$ cat src/rtl/dual_update_horizon_if.sv
// ---------------------------------------------------------------------------
// dual_update_horizon_if
// Bundles the knot-input stream, the updated-knot output stream and the
// per-pass status signals of dual_update_horizon.
//   slave  : view taken by the dual-update block
//   master : view taken by the upstream/downstream driver
// Signals:
//   start, in_valid/in_ready, u_k z_k y_k x_k v_k g_k    knot input beat
//   out_valid/out_ready, y_out g_out out_knot out_last    updated knot
//   res_u res_x done                                      pass status
//   sat_flag (only when DUAL_UPDATE_SAT_EN is defined)    sticky clamp flag
// ---------------------------------------------------------------------------
interface dual_update_horizon_if #(
    parameter int STATE_DIM   = 12,
    parameter int CONTROL_DIM = 4,
    parameter int W           = 16,
    parameter int HORIZON     = 10
);
    localparam int KW = $clog2(HORIZON) + 1;

    logic                            start;
    logic                            in_valid;
    logic                            in_ready;
    logic [CONTROL_DIM-1:0][W-1:0]   u_k;
    logic [CONTROL_DIM-1:0][W-1:0]   z_k;
    logic [CONTROL_DIM-1:0][W-1:0]   y_k;
    logic [STATE_DIM-1:0][W-1:0]     x_k;
    logic [STATE_DIM-1:0][W-1:0]     v_k;
    logic [STATE_DIM-1:0][W-1:0]     g_k;
    logic                            out_valid;
    logic                            out_ready;
    logic [CONTROL_DIM-1:0][W-1:0]   y_out;
    logic [STATE_DIM-1:0][W-1:0]     g_out;
    logic [KW-1:0]                   out_knot;
    logic                            out_last;
    logic [W:0]                      res_u;
    logic [W:0]                      res_x;
    logic                            done;
`ifdef DUAL_UPDATE_SAT_EN
    logic                            sat_flag;

    modport slave (
        input  start, in_valid, u_k, z_k, y_k, x_k, v_k, g_k, out_ready,
        output in_ready, out_valid, y_out, g_out, out_knot, out_last,
               res_u, res_x, done, sat_flag
    );
    modport master (
        output start, in_valid, u_k, z_k, y_k, x_k, v_k, g_k, out_ready,
        input  in_ready, out_valid, y_out, g_out, out_knot, out_last,
               res_u, res_x, done, sat_flag
    );
`else
    modport slave (
        input  start, in_valid, u_k, z_k, y_k, x_k, v_k, g_k, out_ready,
        output in_ready, out_valid, y_out, g_out, out_knot, out_last,
               res_u, res_x, done
    );
    modport master (
        output start, in_valid, u_k, z_k, y_k, x_k, v_k, g_k, out_ready,
        input  in_ready, out_valid, y_out, g_out, out_knot, out_last,
               res_u, res_x, done
    );
`endif
endinterface

$ cat src/rtl/dual_update_horizon.sv
// ---------------------------------------------------------------------------
// dual_update_horizon
// Streaming ADMM dual update over one MPC horizon, one knot per beat:
//   y_out = y + ((u - z) >>> ALPHA_SHIFT)
//   g_out = g + ((x - v) >>> ALPHA_SHIFT)
// and the running primal residuals max|u-z| / max|x-v| over the pass.
// Ports:
//   clk, reset (asynchronous, active-high)
//   bus : dual_update_horizon_if.slave (knot in, updated knot out, status)
// Optional feature macro DUAL_UPDATE_SAT_EN: when defined the update is
// clamped to the W-bit signed range and bus.sat_flag records any clamp in
// the pass; when undefined the update wraps to W bits.
// ---------------------------------------------------------------------------
module dual_update_horizon #(
    parameter int STATE_DIM   = 12,
    parameter int CONTROL_DIM = 4,
    parameter int W           = 16,
    parameter int HORIZON     = 10,
    parameter int ALPHA_SHIFT = 0
) (
    input  logic                    clk,
    input  logic                    reset,
    dual_update_horizon_if.slave    bus
);
    localparam int KW = $clog2(HORIZON) + 1;

    typedef enum logic [1:0] {IDLE = 2'd0, RUN = 2'd1, DRAIN = 2'd2} state_t;

    state_t                        state_reg, state_next;
    logic [KW-1:0]                 knot_reg;
    logic [KW-1:0]                 out_knot_reg;
    logic                          out_valid_reg;
    logic                          out_last_reg;
    logic                          done_reg, done_next;
    logic [CONTROL_DIM-1:0][W-1:0] y_out_reg, y_next;
    logic [STATE_DIM-1:0][W-1:0]   g_out_reg, g_next;
    logic [W:0]                    res_u_reg, res_u_next;
    logic [W:0]                    res_x_reg, res_x_next;
    logic [W:0]                    abs_u [CONTROL_DIM];
    logic [W:0]                    abs_x [STATE_DIM];
    logic                          in_ready_int;
    logic                          accept;
    logic                          take;
    logic                          last_knot;
`ifdef DUAL_UPDATE_SAT_EN
    logic [CONTROL_DIM-1:0]        clamp_u;
    logic [STATE_DIM-1:0]          clamp_x;
    logic                          sat_reg;
`endif

    // Difference at W+1 bits can never overflow.
    function automatic logic signed [W:0] lane_diff(input logic [W-1:0] a,
                                                     input logic [W-1:0] b);
        return $signed({a[W-1], a}) - $signed({b[W-1], b});
    endfunction

    function automatic logic [W:0] lane_abs(input logic signed [W:0] d);
        return d[W] ? $unsigned(-d) : $unsigned(d);
    endfunction

`ifdef DUAL_UPDATE_SAT_EN
    // Returns {clamped, value}. The W+2 bit sum fits in W bits exactly
    // when its top three bits agree.
    function automatic logic [W:0] lane_update(input logic [W-1:0] dual,
                                               input logic signed [W:0] d);
        logic signed [W+1:0] t;
        t = $signed({{2{dual[W-1]}}, dual}) + (W+2)'(d >>> ALPHA_SHIFT);
        if (t[W+1:W-1] == 3'b000 || t[W+1:W-1] == 3'b111)
            return {1'b0, t[W-1:0]};
        return t[W+1] ? {1'b1, 1'b1, {(W-1){1'b0}}} : {1'b1, 1'b0, {(W-1){1'b1}}};
    endfunction
`else
    // Two's-complement wrap: only the low W bits of the sum are kept.
    function automatic logic [W-1:0] lane_update(input logic [W-1:0] dual,
                                                 input logic signed [W:0] d);
        return dual + W'(d >>> ALPHA_SHIFT);
    endfunction
`endif

    genvar gi;
    generate
        for (gi = 0; gi < CONTROL_DIM; gi++) begin : g_ctrl
            logic signed [W:0] d;
            assign d         = lane_diff(bus.u_k[gi], bus.z_k[gi]);
            assign abs_u[gi] = lane_abs(d);
`ifdef DUAL_UPDATE_SAT_EN
            assign {clamp_u[gi], y_next[gi]} = lane_update(bus.y_k[gi], d);
`else
            assign y_next[gi] = lane_update(bus.y_k[gi], d);
`endif
        end
        for (gi = 0; gi < STATE_DIM; gi++) begin : g_state
            logic signed [W:0] d;
            assign d         = lane_diff(bus.x_k[gi], bus.v_k[gi]);
            assign abs_x[gi] = lane_abs(d);
`ifdef DUAL_UPDATE_SAT_EN
            assign {clamp_x[gi], g_next[gi]} = lane_update(bus.g_k[gi], d);
`else
            assign g_next[gi] = lane_update(bus.g_k[gi], d);
`endif
        end
    endgenerate

    // Running residual: max over this beat's lanes and the value so far.
    always_comb begin
        res_u_next = res_u_reg;
        res_x_next = res_x_reg;
        for (int i = 0; i < CONTROL_DIM; i++)
            if (abs_u[i] > res_u_next) res_u_next = abs_u[i];
        for (int i = 0; i < STATE_DIM; i++)
            if (abs_x[i] > res_x_next) res_x_next = abs_x[i];
    end

    always_comb begin
        state_next   = state_reg;
        in_ready_int = 1'b0;
        done_next    = 1'b0;
        take         = out_valid_reg && bus.out_ready;
        last_knot    = (knot_reg == KW'(HORIZON - 1));
        case (state_reg)
            IDLE: if (bus.start) state_next = RUN;
            RUN: begin
                // One-entry output register: refill in the cycle it drains.
                in_ready_int = !out_valid_reg || bus.out_ready;
                if (in_ready_int && bus.in_valid && last_knot) state_next = DRAIN;
            end
            DRAIN: begin
                if (take) begin
                    state_next = IDLE;
                    done_next  = 1'b1;
                end
            end
            default: state_next = IDLE;
        endcase
        accept = in_ready_int && bus.in_valid;
    end

    always_ff @(posedge clk or posedge reset) begin
        if (reset) begin
            state_reg     <= IDLE;
            knot_reg      <= '0;
            out_knot_reg  <= '0;
            out_valid_reg <= 1'b0;
            out_last_reg  <= 1'b0;
            done_reg      <= 1'b0;
            y_out_reg     <= '0;
            g_out_reg     <= '0;
            res_u_reg     <= '0;
            res_x_reg     <= '0;
`ifdef DUAL_UPDATE_SAT_EN
            sat_reg       <= 1'b0;
`endif
        end else begin
            state_reg <= state_next;
            done_reg  <= done_next;
            if (state_reg == IDLE && bus.start) begin
                knot_reg  <= '0;
                res_u_reg <= '0;
                res_x_reg <= '0;
`ifdef DUAL_UPDATE_SAT_EN
                sat_reg   <= 1'b0;
`endif
            end
            if (accept) begin
                y_out_reg     <= y_next;
                g_out_reg     <= g_next;
                out_knot_reg  <= knot_reg;
                out_last_reg  <= last_knot;
                out_valid_reg <= 1'b1;
                knot_reg      <= knot_reg + KW'(1);
                res_u_reg     <= res_u_next;
                res_x_reg     <= res_x_next;
`ifdef DUAL_UPDATE_SAT_EN
                sat_reg       <= sat_reg | (|clamp_u) | (|clamp_x);
`endif
            end else if (take) begin
                out_valid_reg <= 1'b0;
            end
        end
    end

    assign bus.in_ready  = in_ready_int;
    assign bus.out_valid = out_valid_reg;
    assign bus.y_out     = y_out_reg;
    assign bus.g_out     = g_out_reg;
    assign bus.out_knot  = out_knot_reg;
    assign bus.out_last  = out_last_reg;
    assign bus.res_u     = res_u_reg;
    assign bus.res_x     = res_x_reg;
    assign bus.done      = done_reg;
`ifdef DUAL_UPDATE_SAT_EN
    assign bus.sat_flag  = sat_reg;
`endif
endmodule

$ cat src/flat_wrapper.sv
// flat-port wrapper written by rule: the top's interface ports become plain ports
module dual_update_horizon_flat 
#(
    parameter int STATE_DIM   = 12,
    parameter int CONTROL_DIM = 4,
    parameter int W           = 16,
    parameter int HORIZON     = 10,
    parameter int ALPHA_SHIFT = 0
)
  (clk, reset, bus_start, bus_in_valid, bus_u_k, bus_z_k, bus_y_k, bus_x_k, bus_v_k, bus_g_k, bus_out_ready, bus_in_ready, bus_out_valid, bus_y_out, bus_g_out, bus_out_knot, bus_out_last, bus_res_u, bus_res_x, bus_done);
  dual_update_horizon_if #(.STATE_DIM(STATE_DIM), .CONTROL_DIM(CONTROL_DIM), .W(W), .HORIZON(HORIZON)) bus_i ();
  input  logic clk;
  input  logic reset;
  input wire logic [$bits(bus_i.start)-1:0] bus_start;
  input wire logic [$bits(bus_i.in_valid)-1:0] bus_in_valid;
  input wire logic [$bits(bus_i.u_k)-1:0] bus_u_k;
  input wire logic [$bits(bus_i.z_k)-1:0] bus_z_k;
  input wire logic [$bits(bus_i.y_k)-1:0] bus_y_k;
  input wire logic [$bits(bus_i.x_k)-1:0] bus_x_k;
  input wire logic [$bits(bus_i.v_k)-1:0] bus_v_k;
  input wire logic [$bits(bus_i.g_k)-1:0] bus_g_k;
  input wire logic [$bits(bus_i.out_ready)-1:0] bus_out_ready;
  output wire logic [$bits(bus_i.in_ready)-1:0] bus_in_ready;
  output wire logic [$bits(bus_i.out_valid)-1:0] bus_out_valid;
  output wire logic [$bits(bus_i.y_out)-1:0] bus_y_out;
  output wire logic [$bits(bus_i.g_out)-1:0] bus_g_out;
  output wire logic [$bits(bus_i.out_knot)-1:0] bus_out_knot;
  output wire logic [$bits(bus_i.out_last)-1:0] bus_out_last;
  output wire logic [$bits(bus_i.res_u)-1:0] bus_res_u;
  output wire logic [$bits(bus_i.res_x)-1:0] bus_res_x;
  output wire logic [$bits(bus_i.done)-1:0] bus_done;
  assign bus_i.start = bus_start;
  assign bus_i.in_valid = bus_in_valid;
  assign bus_i.u_k = bus_u_k;
  assign bus_i.z_k = bus_z_k;
  assign bus_i.y_k = bus_y_k;
  assign bus_i.x_k = bus_x_k;
  assign bus_i.v_k = bus_v_k;
  assign bus_i.g_k = bus_g_k;
  assign bus_i.out_ready = bus_out_ready;
  assign bus_in_ready = bus_i.in_ready;
  assign bus_out_valid = bus_i.out_valid;
  assign bus_y_out = bus_i.y_out;
  assign bus_g_out = bus_i.g_out;
  assign bus_out_knot = bus_i.out_knot;
  assign bus_out_last = bus_i.out_last;
  assign bus_res_u = bus_i.res_u;
  assign bus_res_x = bus_i.res_x;
  assign bus_done = bus_i.done;
  dual_update_horizon #(.STATE_DIM(STATE_DIM), .CONTROL_DIM(CONTROL_DIM), .W(W), .HORIZON(HORIZON), .ALPHA_SHIFT(ALPHA_SHIFT)) u_core (.clk(clk), .reset(reset), .bus(bus_i));
endmodule
$ cat config.mk
export PLATFORM = ihp-sg13g2
export DESIGN_NAME = dual_update_horizon_flat
export DESIGN_NICKNAME = d
export VERILOG_FILES = /design/src/rtl/dual_update_horizon_if.sv /design/src/rtl/dual_update_horizon.sv /design/src/flat_wrapper.sv
export SDC_FILE = /design/constraint.sdc
export NUM_CORES = 2
export LEC_CHECK = 0
export ABC_CLOCK_PERIOD_IN_PS = 18000
export BUFFER_PORTS_ARGS = -buffer_cell sg13g2_buf_2
export CORE_ASPECT_RATIO = 1.4
export CORE_UTILIZATION = 50
export CTS_CLUSTER_SIZE = 7
export DETAILED_ROUTE_END_ITERATION = 8
export PLACE_DENSITY_LB_ADDON = 0.25
export SLEW_MARGIN = 20
export SYNTH_ARGS = -nofsm -noshare
export SYNTH_HDL_FRONTEND = slang
export SYNTH_SLANG_ARGS = --single-unit
$ cat constraint.sdc
create_clock -name clk -period 18 [get_ports clk]
set_input_delay 0.9 -clock clk [delete_from_list [all_inputs] [get_ports clk]]
set_output_delay 0.9 -clock clk [all_outputs]
set_load 0.01 [all_outputs]
$ cat ihp-sg13g2_excerpts/config.mk
# From ihp-sg13g2/config.mk (excerpt)
# A value set with ?= is a default, which the design's own settings replace.
export DONT_USE_CELLS += \
sg13g2_lgcp_1 \
sg13g2_sighold \
sg13g2_slgcp_1 \
sg13g2_dfrbp_2
export IO_PLACER_V ?= Metal2
export IO_PLACER_H ?= Metal3
export MIN_ROUTING_LAYER    ?= Metal2
export MAX_ROUTING_LAYER    ?= Metal5
$ cat ihp-sg13g2_excerpts/tech.lef
# From ihp-sg13g2/lef/sg13g2_tech.lef (excerpt)
LAYER Metal2
  TYPE ROUTING ;
  DIRECTION VERTICAL ;
  PITCH 0.48 ;
  WIDTH 0.20 ;
END Metal2
LAYER Metal3
  TYPE ROUTING ;
  DIRECTION HORIZONTAL ;
  PITCH 0.42 ;
  WIDTH 0.20 ;
END Metal3
LAYER Metal4
  TYPE ROUTING ;
  DIRECTION VERTICAL ;
  PITCH 0.48 ;
  WIDTH 0.20 ;
END Metal4
LAYER Metal5
  TYPE ROUTING ;
  DIRECTION HORIZONTAL ;
  PITCH 0.42 ;
  WIDTH 0.20 ;
END Metal5
# From ihp-sg13g2/lef/sg13g2_stdcell.lef (excerpt)
SITE CoreSite
  CLASS CORE ;
  SIZE 0.48 BY 3.78 ;
END CoreSite
$ cat ihp-sg13g2_excerpts/setRC.tcl
# From ihp-sg13g2/setRC.tcl (excerpt)
# kohm/um and pF/um, for estimates until the routed wires are extracted.
set_layer_rc -layer Metal2 -resistance 2.53519E-03 -capacitance 1.69121E-04
set_layer_rc -layer Metal3 -resistance 1.54329E-03 -capacitance 1.82832E-04
set_layer_rc -layer Metal4 -resistance 6.31424E-04 -capacitance 1.66454E-04
set_layer_rc -layer Metal5 -resistance 6.84051E-04 -capacitance 8.57431E-05
set_wire_rc -signal -resistance 2.07259E-03 -capacitance 1.73072E-04
set_wire_rc -clock -resistance 2.48603E-03 -capacitance 1.44812E-04
$ cat ihp-sg13g2_excerpts/cells.lib
/* Excerpt of the cell library that the flow read, with its values unchanged. It holds, for a
   selection of cell families, the type with the most total area after synthesis. It also covers
   part of the worst setup path after layout. Delay tables are given for some arcs of that path, cut
   to the rows and columns near its slews and loads. Where several tables fit an arc's edges, the
   slowest sets its delay; tables that set no delay on this path are left out. Other cells,
   attributes and tables are omitted. */
/* ihp-sg13g2/lib/sg13g2_stdcell_typ_1p20V_25C.lib */
library (sg13g2_stdcell_typ_1p20V_25C) {
  delay_model : table_lookup;
  capacitive_load_unit (1,pf);
  leakage_power_unit : "1pW";
  time_unit : "1ns";
  voltage_unit : "1V";
  input_threshold_pct_fall : 50;
  input_threshold_pct_rise : 50;
  nom_temperature : 25;
  nom_voltage : 1.2;
  output_threshold_pct_fall : 50;
  output_threshold_pct_rise : 50;
  slew_lower_threshold_pct_fall : 20;
  slew_lower_threshold_pct_rise : 20;
  slew_upper_threshold_pct_fall : 80;
  slew_upper_threshold_pct_rise : 80;
  operating_conditions (sg13g2_stdcell_typ_1p20V_25C) {
    process : 1;
    temperature : 25;
    voltage : 1.2;
  }
  lu_table_template (TIMING_DELAY_7x7ds1) {
    variable_1 : input_net_transition;
    variable_2 : total_output_net_capacitance;
  }
  cell (sg13g2_a221oi_1) {
    area : 14.5152;
    pin (Y) {
      direction : "output";
      function : "!((A1*A2)+(B1*B2)+C1)";
      max_capacitance : 0.3;
      timing () {
        related_pin : "A1";
        timing_sense : negative_unate;
        timing_type : combinational;
        when : "(A2 * B1 * !B2 * !C1)";
        cell_rise (TIMING_DELAY_7x7ds1) {
          index_1 ("0.0186, 0.0966");
          index_2 ("0.001, 0.0234");
          values ( \
            "0.10679, 0.30735", \
            "0.135137, 0.3378" \
          );
        }
      }
    }
    pin (A1) {
      direction : "input";
      capacitance : 0.00296655;
      rise_capacitance : 0.00294125;
      fall_capacitance : 0.00299185;
    }
    pin (A2) {
      direction : "input";
      capacitance : 0.00300247;
      rise_capacitance : 0.00305076;
      fall_capacitance : 0.00295419;
    }
    pin (B1) {
      direction : "input";
      capacitance : 0.00292453;
      rise_capacitance : 0.00291621;
      fall_capacitance : 0.00293285;
    }
    pin (B2) {
      direction : "input";
      capacitance : 0.00302059;
      rise_capacitance : 0.00308525;
      fall_capacitance : 0.00295594;
    }
    pin (C1) {
      direction : "input";
      capacitance : 0.0028559;
      rise_capacitance : 0.00293337;
      fall_capacitance : 0.00277843;
    }
  }
  cell (sg13g2_and3_2) {
    area : 12.7008;
    pin (X) {
      direction : "output";
      function : "(A*B*C)";
      max_capacitance : 0.6;
      timing () {
        related_pin : "C";
        timing_sense : positive_unate;
        timing_type : combinational;
        cell_fall (TIMING_DELAY_7x7ds1) {
          index_1 ("0.0186, 0.0966, 0.174, 0.3294");
          index_2 ("0.001, 0.0468");
          values ( \
            "0.0819688, 0.148998", \
            "0.122864, 0.19063", \
            "0.15307, 0.222733", \
            "0.198512, 0.272088" \
          );
        }
      }
    }
    pin (A) {
      direction : "input";
      capacitance : 0.00255446;
      rise_capacitance : 0.00255073;
      fall_capacitance : 0.00255819;
    }
    pin (B) {
      direction : "input";
      capacitance : 0.00252396;
      rise_capacitance : 0.00257083;
      fall_capacitance : 0.00247709;
    }
    pin (C) {
      direction : "input";
      capacitance : 0.00252784;
      rise_capacitance : 0.00258596;
      fall_capacitance : 0.00246972;
    }
  }
  cell (sg13g2_buf_1) {
    area : 7.2576;
    cell_leakage_power : 110.317;
    pin (X) {
      direction : "output";
      function : "A";
      max_capacitance : 0.3;
    }
    pin (A) {
      direction : "input";
      capacitance : 0.00226339;
      rise_capacitance : 0.00229273;
      fall_capacitance : 0.00223405;
    }
  }
  cell (sg13g2_buf_2) {
    area : 9.072;
    pin (X) {
      direction : "output";
      function : "A";
      max_capacitance : 0.6;
      timing () {
        related_pin : "A";
        timing_sense : positive_unate;
        timing_type : combinational;
        cell_rise (TIMING_DELAY_7x7ds1) {
          index_1 ("0.0186, 0.0966, 0.174");
          index_2 ("0.001, 0.0468, 0.078");
          values ( \
            "0.0560683, 0.126202, 0.169967", \
            "0.0935084, 0.164723, 0.20844", \
            "0.117733, 0.190429, 0.234213" \
          );
        }
      }
    }
    pin (A) {
      direction : "input";
      capacitance : 0.00261926;
      rise_capacitance : 0.002663;
      fall_capacitance : 0.00257552;
    }
  }
  cell (sg13g2_dfrbpq_1) {
    area : 48.9888;
    cell_leakage_power : 510.516;
    pin (Q) {
      direction : "output";
      function : "IQ";
      max_capacitance : 0.3;
    }
    pin (CLK) {
      direction : "input";
      capacitance : 0.00276968;
      rise_capacitance : 0.00296935;
      fall_capacitance : 0.00253673;
    }
    pin (D) {
      direction : "input";
      capacitance : 0.00141962;
      rise_capacitance : 0.00140953;
      fall_capacitance : 0.00142972;
    }
    pin (RESET_B) {
      direction : "input";
      capacitance : 0.00508666;
      rise_capacitance : 0.00509659;
      fall_capacitance : 0.00507838;
    }
    ff (IQ,IQN) {
      clear : "RESET_B'";
      clocked_on : "CLK";
      next_state : "D";
    }
  }
  cell (sg13g2_nand2_1) {
    area : 7.2576;
    cell_leakage_power : 81.2456;
    pin (Y) {
      direction : "output";
      function : "!(A*B)";
      max_capacitance : 0.3;
    }
    pin (A) {
      direction : "input";
      capacitance : 0.00288593;
      rise_capacitance : 0.00292764;
      fall_capacitance : 0.00284422;
    }
    pin (B) {
      direction : "input";
      capacitance : 0.00297812;
      rise_capacitance : 0.00309603;
      fall_capacitance : 0.0028602;
    }
  }
  cell (sg13g2_nand2_2) {
    area : 10.8864;
    pin (Y) {
      direction : "output";
      function : "!(A*B)";
      max_capacitance : 0.6;
      timing () {
        related_pin : "A";
        timing_sense : negative_unate;
        timing_type : combinational;
        cell_rise (TIMING_DELAY_7x7ds1) {
          index_1 ("0.0966, 0.174");
          index_2 ("0.001, 0.0468");
          values ( \
            "0.0389719, 0.129352", \
            "0.0479238, 0.162963" \
          );
        }
      }
    }
    pin (A) {
      direction : "input";
      capacitance : 0.00559162;
      rise_capacitance : 0.00568422;
      fall_capacitance : 0.00549903;
    }
    pin (B) {
      direction : "input";
      capacitance : 0.00571313;
      rise_capacitance : 0.00595231;
      fall_capacitance : 0.00547395;
    }
  }
  cell (sg13g2_nor2_1) {
    area : 7.2576;
    pin (Y) {
      direction : "output";
      function : "!(A+B)";
      max_capacitance : 0.3;
      timing () {
        related_pin : "B";
        timing_sense : negative_unate;
        timing_type : combinational;
        cell_rise (TIMING_DELAY_7x7ds1) {
          index_1 ("0.0186, 0.0966");
          index_2 ("0.001, 0.0234");
          values ( \
            "0.0354437, 0.167884", \
            "0.0583183, 0.203188" \
          );
        }
      }
    }
    pin (A) {
      direction : "input";
      capacitance : 0.00304068;
      rise_capacitance : 0.00301218;
      fall_capacitance : 0.00306918;
    }
    pin (B) {
      direction : "input";
      capacitance : 0.00291906;
      rise_capacitance : 0.00299277;
      fall_capacitance : 0.00284534;
    }
  }
  cell (sg13g2_o21ai_1) {
    area : 9.072;
    cell_leakage_power : 126.64;
    pin (Y) {
      direction : "output";
      function : "!((A1+A2)*B1)";
      max_capacitance : 0.3;
      timing () {
        related_pin : "A1";
        timing_sense : negative_unate;
        timing_type : combinational;
        cell_rise (TIMING_DELAY_7x7ds1) {
          index_1 ("0.0966, 0.174");
          index_2 ("0.001, 0.0234");
          values ( \
            "0.0953483, 0.256032", \
            "0.113884, 0.283765" \
          );
        }
      }
    }
    pin (A1) {
      direction : "input";
      capacitance : 0.00337155;
      rise_capacitance : 0.00346418;
      fall_capacitance : 0.00327892;
    }
    pin (A2) {
      direction : "input";
      capacitance : 0.0033406;
      rise_capacitance : 0.00352754;
      fall_capacitance : 0.00315366;
    }
    pin (B1) {
      direction : "input";
      capacitance : 0.00320963;
      rise_capacitance : 0.00329962;
      fall_capacitance : 0.00311964;
    }
  }
  cell (sg13g2_xnor2_1) {
    area : 14.5152;
    cell_leakage_power : 194.767;
    pin (Y) {
      direction : "output";
      function : "!(A^B)";
      max_capacitance : 0.3;
    }
    pin (A) {
      direction : "input";
      capacitance : 0.00562179;
      rise_capacitance : 0.00565498;
      fall_capacitance : 0.0055886;
    }
    pin (B) {
      direction : "input";
      capacitance : 0.00508831;
      rise_capacitance : 0.00510961;
      fall_capacitance : 0.00506701;
    }
  }
}
-- The excerpt's cells in the synthesized netlist
- instances and area (cell type ; number ; total area (µm²)):
    dfrbpq_1 ; 305 ; 14941.6
    xnor2_1 ; 988 ; 14341.0
    o21ai_1 ; 998 ; 9053.9
    nand2_1 ; 952 ; 6909.2
    buf_1 ; 918 ; 6662.5
    nor2_1 ; 703 ; 5102.1
    a221oi_1 ; 142 ; 2061.2
    buf_2 ; 125 ; 1134.0
    nand2_2 ; 6 ; 65.3
    and3_2 ; 4 ; 50.8
    other types (31) ; 3296 ; 35520.1
    all cells ; 8437 ; 95841.6

-- Worst setup path after layout, arc by arc
With extracted wires. A load is pins plus wire; the timer also models wire resistance, so a delay can differ from the table's value at that load.
- path kind: input -> register
- arrival at the input port: 0.9000 ns
- arc by arc (cell type ; timing arc ; transitions ; wire delay to the input (ns) ; slew at the input (ns) ; fanout ; output load (pF) ; cell delay (ns)):
    buf_2 ; A -> X ; rise -> rise ; 0.0001 ; 0.0002 ; 3 ; 0.0146 ; 0.0680
    nor2b_2 ; B_N -> Y ; rise -> rise ; 0.0001 ; 0.0395 ; 2 ; 0.0133 ; 0.1250
    o21ai_1 ; A2 -> Y ; rise -> fall ; 0.0001 ; 0.0726 ; 1 ; 0.0033 ; 0.0659
    buf_2 ; A -> X ; fall -> fall ; 0.0000 ; 0.0425 ; 5 ; 0.0294 ; 0.1100
    a221oi_1 ; A1 -> Y ; fall -> rise ; 0.0008 ; 0.0572 ; 1 ; 0.0055 ; 0.1610
    buf_2 ; A -> X ; rise -> rise ; 0.0001 ; 0.1359 ; 7 ; 0.0307 ; 0.1520
    buf_1 ; A -> X ; rise -> rise ; 0.0008 ; 0.0741 ; 5 ; 0.0214 ; 0.1335
    a221oi_1 ; A1 -> Y ; rise -> fall ; 0.0002 ; 0.0948 ; 3 ; 0.0132 ; 0.1441
    o21ai_1 ; A1 -> Y ; fall -> rise ; 0.0001 ; 0.1316 ; 1 ; 0.0043 ; 0.1280
    buf_2 ; A -> X ; rise -> rise ; 0.0000 ; 0.0893 ; 6 ; 0.0279 ; 0.1315
    buf_1 ; A -> X ; rise -> rise ; 0.0006 ; 0.0675 ; 2 ; 0.0102 ; 0.0978
    and2_1 ; B -> X ; rise -> rise ; 0.0001 ; 0.0512 ; 8 ; 0.0404 ; 0.2001
    (+74 left out) ; n/a ; n/a ; n/a ; n/a ; n/a ; n/a ; n/a
    nand2_2 ; A -> Y ; fall -> rise ; 0.0004 ; 0.1037 ; 5 ; 0.0232 ; 0.0846
    buf_1 ; A -> X ; rise -> rise ; 0.0001 ; 0.0696 ; 7 ; 0.0323 ; 0.1620
    buf_1 ; A -> X ; rise -> rise ; 0.0001 ; 0.1373 ; 6 ; 0.0392 ; 0.2044
    mux2_1 ; S -> X ; rise -> fall ; 0.0004 ; 0.1653 ; 2 ; 0.0119 ; 0.2227
    nor2_1 ; B -> Y ; fall -> rise ; 0.0002 ; 0.0681 ; 2 ; 0.0080 ; 0.0934
    o21ai_1 ; A1 -> Y ; rise -> fall ; 0.0001 ; 0.0942 ; 1 ; 0.0060 ; 0.0952
    a221oi_1 ; A2 -> Y ; fall -> rise ; 0.0001 ; 0.0594 ; 1 ; 0.0094 ; 0.2099
    o21ai_1 ; A2 -> Y ; rise -> fall ; 0.0002 ; 0.1804 ; 3 ; 0.0144 ; 0.1495
    and3_2 ; C -> X ; fall -> fall ; 0.0001 ; 0.1097 ; 7 ; 0.0267 ; 0.1660
    buf_1 ; A -> X ; fall -> fall ; 0.0001 ; 0.0607 ; 7 ; 0.0318 ; 0.1449
    a22oi_1 ; B2 -> Y ; fall -> rise ; 0.0004 ; 0.1041 ; 1 ; 0.0041 ; 0.0982
    o21ai_1 ; B1 -> Y ; rise -> fall ; 0.0000 ; 0.1034 ; 1 ; 0.0044 ; 0.0700
- arrival time: 17.4163 ns
- required time: 18.1939 ns
- slack: 0.7776 ns

==> results.md <==
* WL/cell at 31.2 µm
* IO Pins at between 1k and 1.5k
* Max cap viols at 0
* Layout Cells excl Fill at 8731
* Critical Path Fanout Max at 8
* Max stage delay on crit path at 0.31 ns
* WL final at 272 mm
* Worst endpoint required time at 18.19 ns
* Max Freq at 58.1 MHz
* CP startpoint: bus_v_k[0]
* Yosys warning count at 1
* Post-Syn Nets at 9210
* CP endpoint kind: flip-flop
* Residual DRC at 0
* Synth Cell Area at 95800 µm²
* CTS clk-pin slew, worst paths at 0.03 ns
* Htree depth at 3
* Vias post-DR at 58.2k
* Startpoint Class: primary input
* CTS tree: built
* Reg-to-Reg Start: u_core.bus.res_x[3]
* Port Buffer Count at around 1.1k
* Run status: complete, no violations
* Post-synth cell types at 41
* Most frequent CP cell: buf_1
* Core area at roughly 190000 µm²
* HPWL Detailed at 237 mm
* HP Start: u_core.bus.g_out[6]
* Drt first pass iters at 5
* Vias in the first global route at 52.9k
* WS Path Type: primary input to flip-flop
* #FFs+latches synth at 305
* Max reg flops at 192
* Gpl congestion at 0.631
* Nets at about 9.5k
* Rel. slew slack at 74.6%
* Worst-Skew Late Latency at 0.33 ns
* Leading cell type in the layout, fill and taps excluded: buf_2
* Core Rows at 136
* ANT nets after route at 0
* Final-report max-slew violation count at 0
* CTS hold repair buffers at 0
* Register area share after synthesis at around 16%
* First DRT Iteration DRCs at around 5.0k
* Hold Crit Class: flip-flop to flip-flop
* Final Hold Fails at 0
* Die Ht at 553 µm
* CP arrival at approximately 17 ns
* Die ar. at 224000 µm²
* Syn_area_per_cell at 11.4 µm²
* Max Buffers Root-to-Sink at 3
* Worst Skew at ~0.017 ns
* Most frequent cells in the layout: buf_2 (1077), o21ai_1 (998), xnor2_1 (988)
* Crit path max-delay cell type: nor4_2
* Post-route minimum period at 17.22 ns
* Final setup viols at 0
* Ys flop type: dfrbpq_1
* Mean number of vias per cell at 6.66
* Initial antenna violation count at 3
* Antenna Cells at 0
* Pins over their fanout limit at 0
* Starting Density at 50.4%
* CTS Root Cell: buf_16
* Share of cells above drive strength 1 at 13.7%
* Gr usage total at 15.0%
* Tap Count at 0
* Period utilization at 95.7%
* Area Overhead vs Synth at 4.51%
* First-pass GRT wire length at a little under 400 mm
* Die width at 405 µm
* DP Cell Count at 8647
* TritonCTS Buffers at 53
* Grt ovf at 0
* Largest net degree at the start of global routing at 9
* Worst-Margin Slew at 0.637 ns
* Sink Count at slightly above 300
* Gate Count Post-Synth at ~8.4k
## Yosys cell counts (39+ instances only)
cell type | n | share of area (%)
inv_1 | 407 | 2.3
a21oi_1 | 608 | 5.8
nand2_1 | 952 | 7.2
nand2b_1 | 233 | 2.2
buf_8 | 49 | 1.2
or3_1 | 41 | 0.54
mux2_1 | 188 | 3.6
dfrbpq_1 | 305 | 16
nand3b_1 | 40 | 0.53
buf_1 | 918 | 7.0
or2_1 | 76 | 0.72
nand3_1 | 208 | 2.0
nor4_1 | 62 | 0.70
a22oi_1 | 108 | 1.2
xnor2_1 | 988 | 15
buf_2 | 125 | 1.2
xor2_1 | 320 | 4.8
nor2_1 | 703 | 5.3
and2_1 | 134 | 1.3
a21o_1 | 156 | 2.1
nor3_1 | 140 | 1.3
nand4_1 | 91 | 1.0
buf_4 | 85 | 1.3
o21ai_1 | 998 | 9.4
a221oi_1 | 142 | 2.2
nor2b_1 | 189 | 1.8
and3_1 | 39 | 0.52
## logic make-up after synthesis
family / Yosys count / synth area share, %
XOR/XNOR: 1308 / 19.8
multiplexers: 189 / 3.58
flip-flops: 305 / 15.6
AND/OR/NAND/NOR: 3015 / 26.8
AO/OA/AOI/OAI: 2024 / 20.8
buffers and inverters: 1596 / 13.4
## timing repair
item | 4_1_cts | 5_1_grt
endpoints found under the setup margin | 0 | 16
setup buffers | 0 | 26
gates resized for setup | 0 | 4
## layer usage
layer	global-route usage [%]	routed length, µm	up-vias
Metal1	-	-	28321
Metal2	36.7	129000	26457
Metal3	22.9	115000	3246
Metal4	2.04	27300	127
Metal5	0.0363	823	-
## cell type report
type,count,area (µm²)
clock buffer,58,2610
fill,11695,89800
inverter,410,2240
multi-input combinational,6536,68100
sequential,305,14900
timing repair buffer,1422,12300
## critical path: cells and delay by family
kind / cells / cell delay [ns]
AOI/OAI and AO/OA: 33 / 5.05
buffers and inverters: 29 / 4.93
muxes: 5 / 1.07
and+or+nand+nor: 31 / 5.43
## final timing paths
check / to / slack, ns / depth (start not counted)
max: u_core.bus.res_x[5] / 0.78 / 98
min: u_core.bus.g_out[6] / 0.28 / 2
max reg2reg: u_core.bus.res_x[5] / 2.23 / 89
min reg2reg: u_core.bus.g_out[6] / 0.28 / 2
max in group asynchronous: u_core.bus.res_x[5] / 15.04 / 9
min in group asynchronous: u_core.bus.g_out[71] / 0.97 / 2
## through the flow
step / area [µm²] / setup WS [ns] / util [%] / hold slack [ns] / TNS [ns]
after floorplan: 95800 / 5.09 / - / 0.277 / 0
after global placement: 97300 / 0.976 / 51.2 / 0.271 / 0
after detailed placement: 97300 / 0.298 / 51.2 / 0.275 / 0
after CTS: 99900 / 0.655 / 52.6 / 0.282 / 0
after global routing: 100000 / -0.0175 / 52.7 / 0.291 / -0.0405
final: 100000 / 0.778 / 52.7 / 0.278 / 0
Power is not shown: default switching activity piles up to over one toggle a cycle in this logic, so the estimate is an artifact.
